**config.mk**
```make
export PLATFORM = asap7
export DESIGN_NAME = multicycle_control_fsm_flat
export DESIGN_NICKNAME = d
export VERILOG_FILES = /design/src/rtl/multicycle_control_fsm_if.sv /design/src/rtl/multicycle_control_fsm.sv /design/src/flat_wrapper.sv
export SDC_FILE = /design/constraint.sdc
export NUM_CORES = 1
export LEC_CHECK = 0
export BUFFER_PORTS_ARGS = -buffer_cell BUFx4_ASAP7_75t_R
export CORE_MARGIN = 0.75
export CORE_UTILIZATION = 54
export CORNER = BC
export DETAILED_ROUTE_END_ITERATION = 10
export GPL_TIMING_DRIVEN = 0
export PLACE_DENSITY = 0.87
export SLEW_MARGIN = 20
export SYNTH_ARGS = -nofsm -noshare
export SYNTH_HDL_FRONTEND = slang
export SYNTH_SLANG_ARGS = --single-unit
```
**constraint.sdc**
```tcl
# times in ps, capacitances in fF
create_clock -name clk_in -period 260 [get_ports clk_in]
set_input_delay 26 -clock clk_in [delete_from_list [all_inputs] [get_ports clk_in]]
set_output_delay 26 -clock clk_in [all_outputs]
set_load 2 [all_outputs]
```
**src/rtl/multicycle_control_fsm_if.sv**
```systemverilog
// Control bundle between the multi-cycle MIPS sequencer (master) and the datapath (slave).
// Signal suffixes are relative to the sequencer.
interface multicycle_control_fsm_if;
   logic [5:0] op_in;
   logic [5:0] func_in;
   logic       zero_in;
   logic       mem_ready_in;
   logic       pc_write_out;
   logic       pc_write_cond_out;
   logic       iord_out;
   logic       mem_read_out;
   logic       mem_write_out;
   logic       ir_write_out;
   logic       mem_to_reg_out;
   logic       reg_dst_out;
   logic       reg_write_out;
   logic       alu_src_a_out;
   logic [1:0] alu_src_b_out;
   logic [1:0] alu_op_out;
   logic [1:0] pc_src_out;
   logic       illegal_op_out;
   logic       mem_err_out;
   logic [3:0] state_out;

   modport master (
      input  op_in, func_in, zero_in, mem_ready_in,
      output pc_write_out, pc_write_cond_out, iord_out, mem_read_out, mem_write_out,
             ir_write_out, mem_to_reg_out, reg_dst_out, reg_write_out, alu_src_a_out,
             alu_src_b_out, alu_op_out, pc_src_out, illegal_op_out, mem_err_out, state_out
   );

   modport slave (
      output op_in, func_in, zero_in, mem_ready_in,
      input  pc_write_out, pc_write_cond_out, iord_out, mem_read_out, mem_write_out,
             ir_write_out, mem_to_reg_out, reg_dst_out, reg_write_out, alu_src_a_out,
             alu_src_b_out, alu_op_out, pc_src_out, illegal_op_out, mem_err_out, state_out
   );
endinterface

```
**src/rtl/multicycle_control_fsm.sv**
```systemverilog
// Multi-cycle MIPS control sequencer: shares one ALU and one memory over 3-5 cycles per
// instruction, waits on memory ready with a timeout, and flags illegal opcodes.
module multicycle_control_fsm #(
   parameter int unsigned TIMEOUT = 16,
   parameter int unsigned CNT_W   = 5
) (
   input  logic                     clk_in,
   input  logic                     rst_in,
   multicycle_control_fsm_if.master bus
);
   localparam logic [5:0] OP_RTYPE = 6'b000000;
   localparam logic [5:0] OP_LW    = 6'b100011;
   localparam logic [5:0] OP_SW    = 6'b101011;
   localparam logic [5:0] OP_ADDI  = 6'b001000;
   localparam logic [5:0] OP_BEQ   = 6'b000100;
   localparam logic [5:0] OP_J     = 6'b000010;
   localparam logic [5:0] FN_ADD   = 6'b100000;
   localparam logic [5:0] FN_SUB   = 6'b100010;
   localparam logic [5:0] FN_AND   = 6'b100100;
   localparam logic [5:0] FN_OR    = 6'b100101;
   localparam logic [5:0] FN_SLT   = 6'b101010;

   typedef enum logic [3:0] {
      FETCH  = 4'd0,  DECODE = 4'd1,  MEMADR = 4'd2, MEMRD  = 4'd3,
      MEMWB  = 4'd4,  MEMWR  = 4'd5,  EXEC   = 4'd6, ALUWB  = 4'd7,
      ADDIEX = 4'd8,  ADDIWB = 4'd9,  BRANCH = 4'd10, JUMP  = 4'd11
   } state_t;

   typedef struct packed {
      logic       pc_write;
      logic       pc_write_cond;
      logic       iord;
      logic       mem_read;
      logic       mem_write;
      logic       ir_write;
      logic       mem_to_reg;
      logic       reg_dst;
      logic       reg_write;
      logic       alu_src_a;
      logic [1:0] alu_src_b;
      logic [1:0] alu_op;
      logic [1:0] pc_src;
   } ctrl_t;

   state_t           state_q, state_d;
   logic [CNT_W-1:0] cnt_q, cnt_d;
   ctrl_t            ctrl_q, ctrl_o;
   logic             illegal_q, illegal_d;
   logic             mem_err_q, mem_err_d;
   logic             wait_state, timeout, func_ok, fetch_hit;
   logic             unused_zero;

   // Datapath muxes/enables for a given state; FETCH's IR/PC load is added on ready
   function automatic ctrl_t decode(input state_t s);
      ctrl_t c;
      c = '0;
      case (s)
         FETCH:          begin c.mem_read = 1'b1; c.alu_src_b = 2'b01; end
         DECODE:         c.alu_src_b = 2'b11;
         MEMADR, ADDIEX: begin c.alu_src_a = 1'b1; c.alu_src_b = 2'b10; end
         EXEC:           begin c.alu_src_a = 1'b1; c.alu_op = 2'b10; end
         MEMRD:          begin c.mem_read = 1'b1; c.iord = 1'b1; end
         MEMWR:          begin c.mem_write = 1'b1; c.iord = 1'b1; end
         MEMWB:          begin c.reg_write = 1'b1; c.mem_to_reg = 1'b1; end
         ALUWB:          begin c.reg_write = 1'b1; c.reg_dst = 1'b1; end
         ADDIWB:         c.reg_write = 1'b1;
         BRANCH: begin
            c.alu_src_a     = 1'b1;
            c.alu_op        = 2'b01;
            c.pc_src        = 2'b01;
            c.pc_write_cond = 1'b1;
         end
         JUMP:           begin c.pc_src = 2'b10; c.pc_write = 1'b1; end
         default:        c = '0;
      endcase
      return c;
   endfunction

   // Branch condition is resolved in the datapath through pc_write_cond
   assign unused_zero = bus.zero_in;

   assign func_ok    = bus.func_in inside {FN_ADD, FN_SUB, FN_AND, FN_OR, FN_SLT};
   assign wait_state = (state_q == FETCH) || (state_q == MEMRD) || (state_q == MEMWR);
   assign timeout    = wait_state && !bus.mem_ready_in && (cnt_q == CNT_W'(TIMEOUT - 1));

   // Next state, wait counter and pulse requests
   always_comb begin
      state_d   = state_q;
      cnt_d     = '0;
      illegal_d = 1'b0;
      mem_err_d = 1'b0;
      if (wait_state && !bus.mem_ready_in && !timeout)
         cnt_d = cnt_q + CNT_W'(1);
      case (state_q)
         FETCH:  if (bus.mem_ready_in) state_d = DECODE;
         DECODE: begin
            case (bus.op_in)
               OP_RTYPE: begin
                  if (func_ok) state_d = EXEC;
                  else begin
                     state_d   = FETCH;
                     illegal_d = 1'b1;
                  end
               end
               OP_LW, OP_SW: state_d = MEMADR;
               OP_ADDI:      state_d = ADDIEX;
               OP_BEQ:       state_d = BRANCH;
               OP_J:         state_d = JUMP;
               default: begin
                  state_d   = FETCH;
                  illegal_d = 1'b1;
               end
            endcase
         end
         MEMADR: state_d = (bus.op_in == OP_LW) ? MEMRD : MEMWR;
         MEMRD:  if (bus.mem_ready_in) state_d = MEMWB;
         MEMWR:  if (bus.mem_ready_in) state_d = FETCH;
         EXEC:   state_d = ALUWB;
         ADDIEX: state_d = ADDIWB;
         default: state_d = FETCH;
      endcase
      if (timeout) begin
         state_d   = FETCH;
         mem_err_d = 1'b1;
      end
   end

   // Outputs are registered from the next state so they line up with state_q
   always_ff @(posedge clk_in or posedge rst_in) begin
      if (rst_in) begin
         state_q   <= FETCH;
         cnt_q     <= '0;
         ctrl_q    <= decode(FETCH);
         illegal_q <= 1'b0;
         mem_err_q <= 1'b0;
      end else begin
         state_q   <= state_d;
         cnt_q     <= cnt_d;
         ctrl_q    <= decode(state_d);
         illegal_q <= illegal_d;
         mem_err_q <= mem_err_d;
      end
   end

   // IR/PC load completes in the same cycle memory returns the instruction
   assign fetch_hit = (state_q == FETCH) && bus.mem_ready_in;

   always_comb begin
      ctrl_o          = ctrl_q;
      ctrl_o.ir_write = fetch_hit;
      ctrl_o.pc_write = ctrl_q.pc_write | fetch_hit;
      if (rst_in)
         ctrl_o = '0;
   end

   assign bus.pc_write_out      = ctrl_o.pc_write;
   assign bus.pc_write_cond_out = ctrl_o.pc_write_cond;
   assign bus.iord_out          = ctrl_o.iord;
   assign bus.mem_read_out      = ctrl_o.mem_read;
   assign bus.mem_write_out     = ctrl_o.mem_write;
   assign bus.ir_write_out      = ctrl_o.ir_write;
   assign bus.mem_to_reg_out    = ctrl_o.mem_to_reg;
   assign bus.reg_dst_out       = ctrl_o.reg_dst;
   assign bus.reg_write_out     = ctrl_o.reg_write;
   assign bus.alu_src_a_out     = ctrl_o.alu_src_a;
   assign bus.alu_src_b_out     = ctrl_o.alu_src_b;
   assign bus.alu_op_out        = ctrl_o.alu_op;
   assign bus.pc_src_out        = ctrl_o.pc_src;
   assign bus.illegal_op_out    = illegal_q;
   assign bus.mem_err_out       = mem_err_q;
   assign bus.state_out         = state_q;
endmodule

```
**src/flat_wrapper.sv**
```systemverilog
// flat-port wrapper written by rule: the top's interface ports become plain ports
module multicycle_control_fsm_flat 
#(
   parameter int unsigned TIMEOUT = 16,
   parameter int unsigned CNT_W   = 5
)
  (clk_in, rst_in, bus_op_in, bus_func_in, bus_zero_in, bus_mem_ready_in, bus_pc_write_out, bus_pc_write_cond_out, bus_iord_out, bus_mem_read_out, bus_mem_write_out, bus_ir_write_out, bus_mem_to_reg_out, bus_reg_dst_out, bus_reg_write_out, bus_alu_src_a_out, bus_alu_src_b_out, bus_alu_op_out, bus_pc_src_out, bus_illegal_op_out, bus_mem_err_out, bus_state_out);
  multicycle_control_fsm_if bus_i ();
  input  logic clk_in;
  input  logic rst_in;
  input wire logic [$bits(bus_i.op_in)-1:0] bus_op_in;
  input wire logic [$bits(bus_i.func_in)-1:0] bus_func_in;
  input wire logic [$bits(bus_i.zero_in)-1:0] bus_zero_in;
  input wire logic [$bits(bus_i.mem_ready_in)-1:0] bus_mem_ready_in;
  output wire logic [$bits(bus_i.pc_write_out)-1:0] bus_pc_write_out;
  output wire logic [$bits(bus_i.pc_write_cond_out)-1:0] bus_pc_write_cond_out;
  output wire logic [$bits(bus_i.iord_out)-1:0] bus_iord_out;
  output wire logic [$bits(bus_i.mem_read_out)-1:0] bus_mem_read_out;
  output wire logic [$bits(bus_i.mem_write_out)-1:0] bus_mem_write_out;
  output wire logic [$bits(bus_i.ir_write_out)-1:0] bus_ir_write_out;
  output wire logic [$bits(bus_i.mem_to_reg_out)-1:0] bus_mem_to_reg_out;
  output wire logic [$bits(bus_i.reg_dst_out)-1:0] bus_reg_dst_out;
  output wire logic [$bits(bus_i.reg_write_out)-1:0] bus_reg_write_out;
  output wire logic [$bits(bus_i.alu_src_a_out)-1:0] bus_alu_src_a_out;
  output wire logic [$bits(bus_i.alu_src_b_out)-1:0] bus_alu_src_b_out;
  output wire logic [$bits(bus_i.alu_op_out)-1:0] bus_alu_op_out;
  output wire logic [$bits(bus_i.pc_src_out)-1:0] bus_pc_src_out;
  output wire logic [$bits(bus_i.illegal_op_out)-1:0] bus_illegal_op_out;
  output wire logic [$bits(bus_i.mem_err_out)-1:0] bus_mem_err_out;
  output wire logic [$bits(bus_i.state_out)-1:0] bus_state_out;
  assign bus_i.op_in = bus_op_in;
  assign bus_i.func_in = bus_func_in;
  assign bus_i.zero_in = bus_zero_in;
  assign bus_i.mem_ready_in = bus_mem_ready_in;
  assign bus_pc_write_out = bus_i.pc_write_out;
  assign bus_pc_write_cond_out = bus_i.pc_write_cond_out;
  assign bus_iord_out = bus_i.iord_out;
  assign bus_mem_read_out = bus_i.mem_read_out;
  assign bus_mem_write_out = bus_i.mem_write_out;
  assign bus_ir_write_out = bus_i.ir_write_out;
  assign bus_mem_to_reg_out = bus_i.mem_to_reg_out;
  assign bus_reg_dst_out = bus_i.reg_dst_out;
  assign bus_reg_write_out = bus_i.reg_write_out;
  assign bus_alu_src_a_out = bus_i.alu_src_a_out;
  assign bus_alu_src_b_out = bus_i.alu_src_b_out;
  assign bus_alu_op_out = bus_i.alu_op_out;
  assign bus_pc_src_out = bus_i.pc_src_out;
  assign bus_illegal_op_out = bus_i.illegal_op_out;
  assign bus_mem_err_out = bus_i.mem_err_out;
  assign bus_state_out = bus_i.state_out;
  multicycle_control_fsm #(.TIMEOUT(TIMEOUT), .CNT_W(CNT_W)) u_core (.clk_in(clk_in), .rst_in(rst_in), .bus(bus_i));
endmodule
```
==> metrics.md <==
| Metric | Value |
|---|---|
| Status | `complete, no violations` |
| VDD IR max | `0.00361 V` |
| Area contributors post-synth | `DFFASRHQNx1, NOR2x1, AND2x2` |
| PwrDens | `about 11000 mW/mm^2` |
| Final setup viols | `0` |
| Antenna viol nets, final | `0` |
| Leak | `14.4 nW` |
| Layout cell share with drive strength beyond 1 | `between 30% and 40%` |
| CP Buf/Inv Count | `2` |
| Maxcap violations | `0` |
| Die X | `a little under 8 microns` |
| Routability-driven placement congestion ratio | `slightly below 0.5` |
| Crit Path Max Fanout | `10` |
| Row cnt | `22` |
| Top-area cell type share of the netlist area | `approximately two fifths` |
| Die Y | `7.75 microns` |
| Clk_skew | `2.55 ps` |
| Critical path's slowest cell | `DFFASRHQNx1` |
| Non-Filler Instances | `255` |
| Post-CTS sizing | `0` |
| Crit-path leading delay family | `simple AND/OR/NAND/NOR gates` |
| Max clock buf depth | `2` |
| Sink Count | `23` |
| Post-route clock period utilization | `about nine tenths` |
| Routed WL per cell | `1.53 microns` |
| Synth Register Bits | `23` |
| Worst Setup End Kind | `flop` |
| Setup TNS | `0 ps` |
| Core area | `~37 sq um` |
| M2 WL | `between 100 and 150 microns` |
| Worst-margin pin slew | `between 150 and 200 ps` |
| Full die area | `about 60 sq um` |
| Post-Syn Instances | `150` |
| Register area share after synthesis | `between 40% and 50%` |
| Vias in the first global route | `1533` |
| Total GRT Usage | `a little under 9%` |
| Crit path required time | `286 ps` |
| RSZ-0062 raised after global routing | `no` |
| Leading area contributor after synthesis | `DFFASRHQNx1` |
| Cell Area, Synth | `roughly 21 sq um` |
| DR pass1 iterations | `2` |
| Setup Fix Bufs, Post-CTS | `0` |
| Number of diodes | `0` |
| Power Total | `about 0.3 mW` |
| Clock-pin slew on the worst setup and hold paths | `27 ps` |
| Pin count of the biggest net entering global routing | `26` |
| Fin nets | `228` |
| CTS tree | `built` |
| First-pass GRT wire length | `650 microns` |
| P&R area growth vs syn | `29.0%` |
| Post-synth top flop | `DFFASRHQNx1` |
| CP max stage delay | `approximately 55 ps` |
| Hold/Removal Path Class | `in -> reg` |
| H-tree depth reported by CTS | `1` |
| Asr flop ratio synth | `100%` |
| Via count | `around 1600` |
| Dpl hpwl | `between 300 and 400 microns` |
| Gr ovfl total | `0` |
| Fmax | `roughly 4.2 GHz` |
| Final Routed Wirelength | `about 390 microns` |
| DR iter-0 viols | `29` |
| Later-pin clock latency in the skew report | `between 30 and 40 ps` |
| Slew HR | `between 50% and 60%` |
| Fillers | `roughly 200` |
| Drc violations | `0` |
| Cell variety after synth | `34` |
| Setup CP Type | `reg -> reg` |
| Placed insts | `~250` |
| Initial Util | `57.1%` |
| Endpoints failing hold | `0` |
| Synth warn | `1` |
| Post-DR vias/cell | `~6.1` |
| Crit-path cells | `BUFx3, AND4x1, AND4x2, OA31x2, BUFx6f, AND2x4, AO211x2` |
| TritonCTS buffer count | `3` |
| Hold_buf cts | `0` |
| CP startpoint kind | `flop` |
| Root Buffer Master | `BUFx2` |
| WL M3 | `215 microns` |
| Max-slew violations | `0` |
| Mean Syn Cell Area | `about 0.14 sq um` |
| Buffers added on ports | `35` |
| Final min period | `237 ps` |
| Critical path arrival | `around 260 ps` |
| I/O pin cnt | `38` |
| Routed wl M4 | `approximately 32 microns` |
[kinds of logic after synthesis]
logic type	after synthesis	synth area share [%]
flip-flops	23	41.4
AO/OA/AOI/OAI	26	16.0
AND/OR/NAND/NOR	70	31.9
buffers and inverters	26	7.47
other	1	0.208
XOR/XNOR	4	3.04
[stage by stage]
step	cell area [sq um]	hold WS (ps)	setup WS, ps	util [%]
6_report	27.2	8.12	23.4	73.7
5_1_grt	27.2	6.21	15.4	73.7
4_1_cts	27.2	7.84	25.1	73.7
3_5_place_dp	26.9	43.9	27.1	72.9
3_3_place_gp	26.9	43.5	31.3	72.9
2_1_floorplan	22.0	27.6	41.9	-
[where the power goes]
group	total [mW]	switching [mW]	internal [mW]	leakage, nW
combinational	0.126	0.0643	0.0613	11.8
sequential	0.115	0.0112	0.104	2.40
clock	0.0598	0.0391	0.0207	0.174
total	0.301	0.115	0.186	14.4
[cell type report]
type,instances,area [sq um],share of cell area (%)
buffer,8,0.744,2.74
clock buffer,4,0.292,1.07
inverter,18,0.831,3.06
multi-input combinational,100,10.7,39.5
sequential,23,8.72,32.1
tap,44,1.28,4.72
tie,23,1.01,3.70
timing repair buffer,35,3.57,13.1
[placed cells by master (no fill, tap or decap), drive strengths merged]
| cell | Yosys | layout |
|---|---|---|
| AOI211 | 2 | 2 |
| XOR2 | 3 | 3 |
| OA211 | 5 | 5 |
| BUF | 8 | 47 |
| OR3 | 3 | 3 |
| AND5 | 4 | 4 |
| AO21 | 7 | 7 |
| NOR2 | 15 | 15 |
| OA22 | 1 | 1 |
| DFFASRHQN | 23 | 23 |
| OR4 | 6 | 6 |
| OR2 | 2 | 2 |
| INV | 18 | 18 |
| OR5 | 1 | 1 |
| XNOR2 | 1 | 1 |
| AND2 | 12 | 12 |
| AND4 | 5 | 5 |
| OA31 | 2 | 2 |
| NOR3 | 2 | 2 |
| TIEHI | 1 | 23 |
| AOI21 | 3 | 3 |
| NAND3 | 1 | 1 |
| OAI21 | 2 | 2 |
| OA21 | 2 | 2 |
| NAND2 | 8 | 8 |
| AND3 | 11 | 11 |
| AOI221 | 1 | 1 |
| AO211 | 1 | 1 |
[cells in the mapped netlist (all sizes together), types with 3 or more instances]
master     count
AO21           7
NAND2          8
INV           18
AOI21          3
AND3          11
XOR2           3
AND4           5
BUF            8
AND5           4
OR3            3
NOR2          15
OR4            6
DFFASRHQN     23
AND2          12
OA211          5
[per-layer routing]
metal  global-route usage, %  part of all wire [%]  vias up
M6                         0                     0        0
M2                      16.4                    34      837
M3                      20.2                    55       96
M1                         -                     -      614
M5                      2.48                   2.3        0
M4                      2.56                   8.2       13
M7                         0                     0        -
[state kept, by name, indices dropped and copies added, names as in the netlist]
name                       cells
u_core.bus.illegal_op_out      1
u_core.bus.mem_err_out         1
u_core.cnt_q                   5
u_core.ctrl_q                 12
u_core.bus.state_out           4
[path summary, 6_finish.rpt]
check,startpoint,endpoint,slack [ps],depth (start not counted)
worst max-delay path,u_core.bus.state_out[2]$_DFF_PP0_,u_core.ctrl_q[5]$_DFF_PP0_,23,7
worst min-delay path,bus_mem_ready_in,u_core.ctrl_q[9]$_DFF_PP0_,8,2
worst max register to register,u_core.bus.state_out[2]$_DFF_PP0_,u_core.ctrl_q[5]$_DFF_PP0_,23,7
worst min register to register,u_core.cnt_q[4]$_DFF_PP0_,u_core.cnt_q[4]$_DFF_PP0_,45,2
max in group asynchronous,rst_in,u_core.ctrl_q[12]$_DFF_PP1_,171,2
min in group asynchronous,rst_in,u_core.ctrl_q[8]$_DFF_PP0_,33,2
Note: power is estimated with default switching activity, not from simulation.
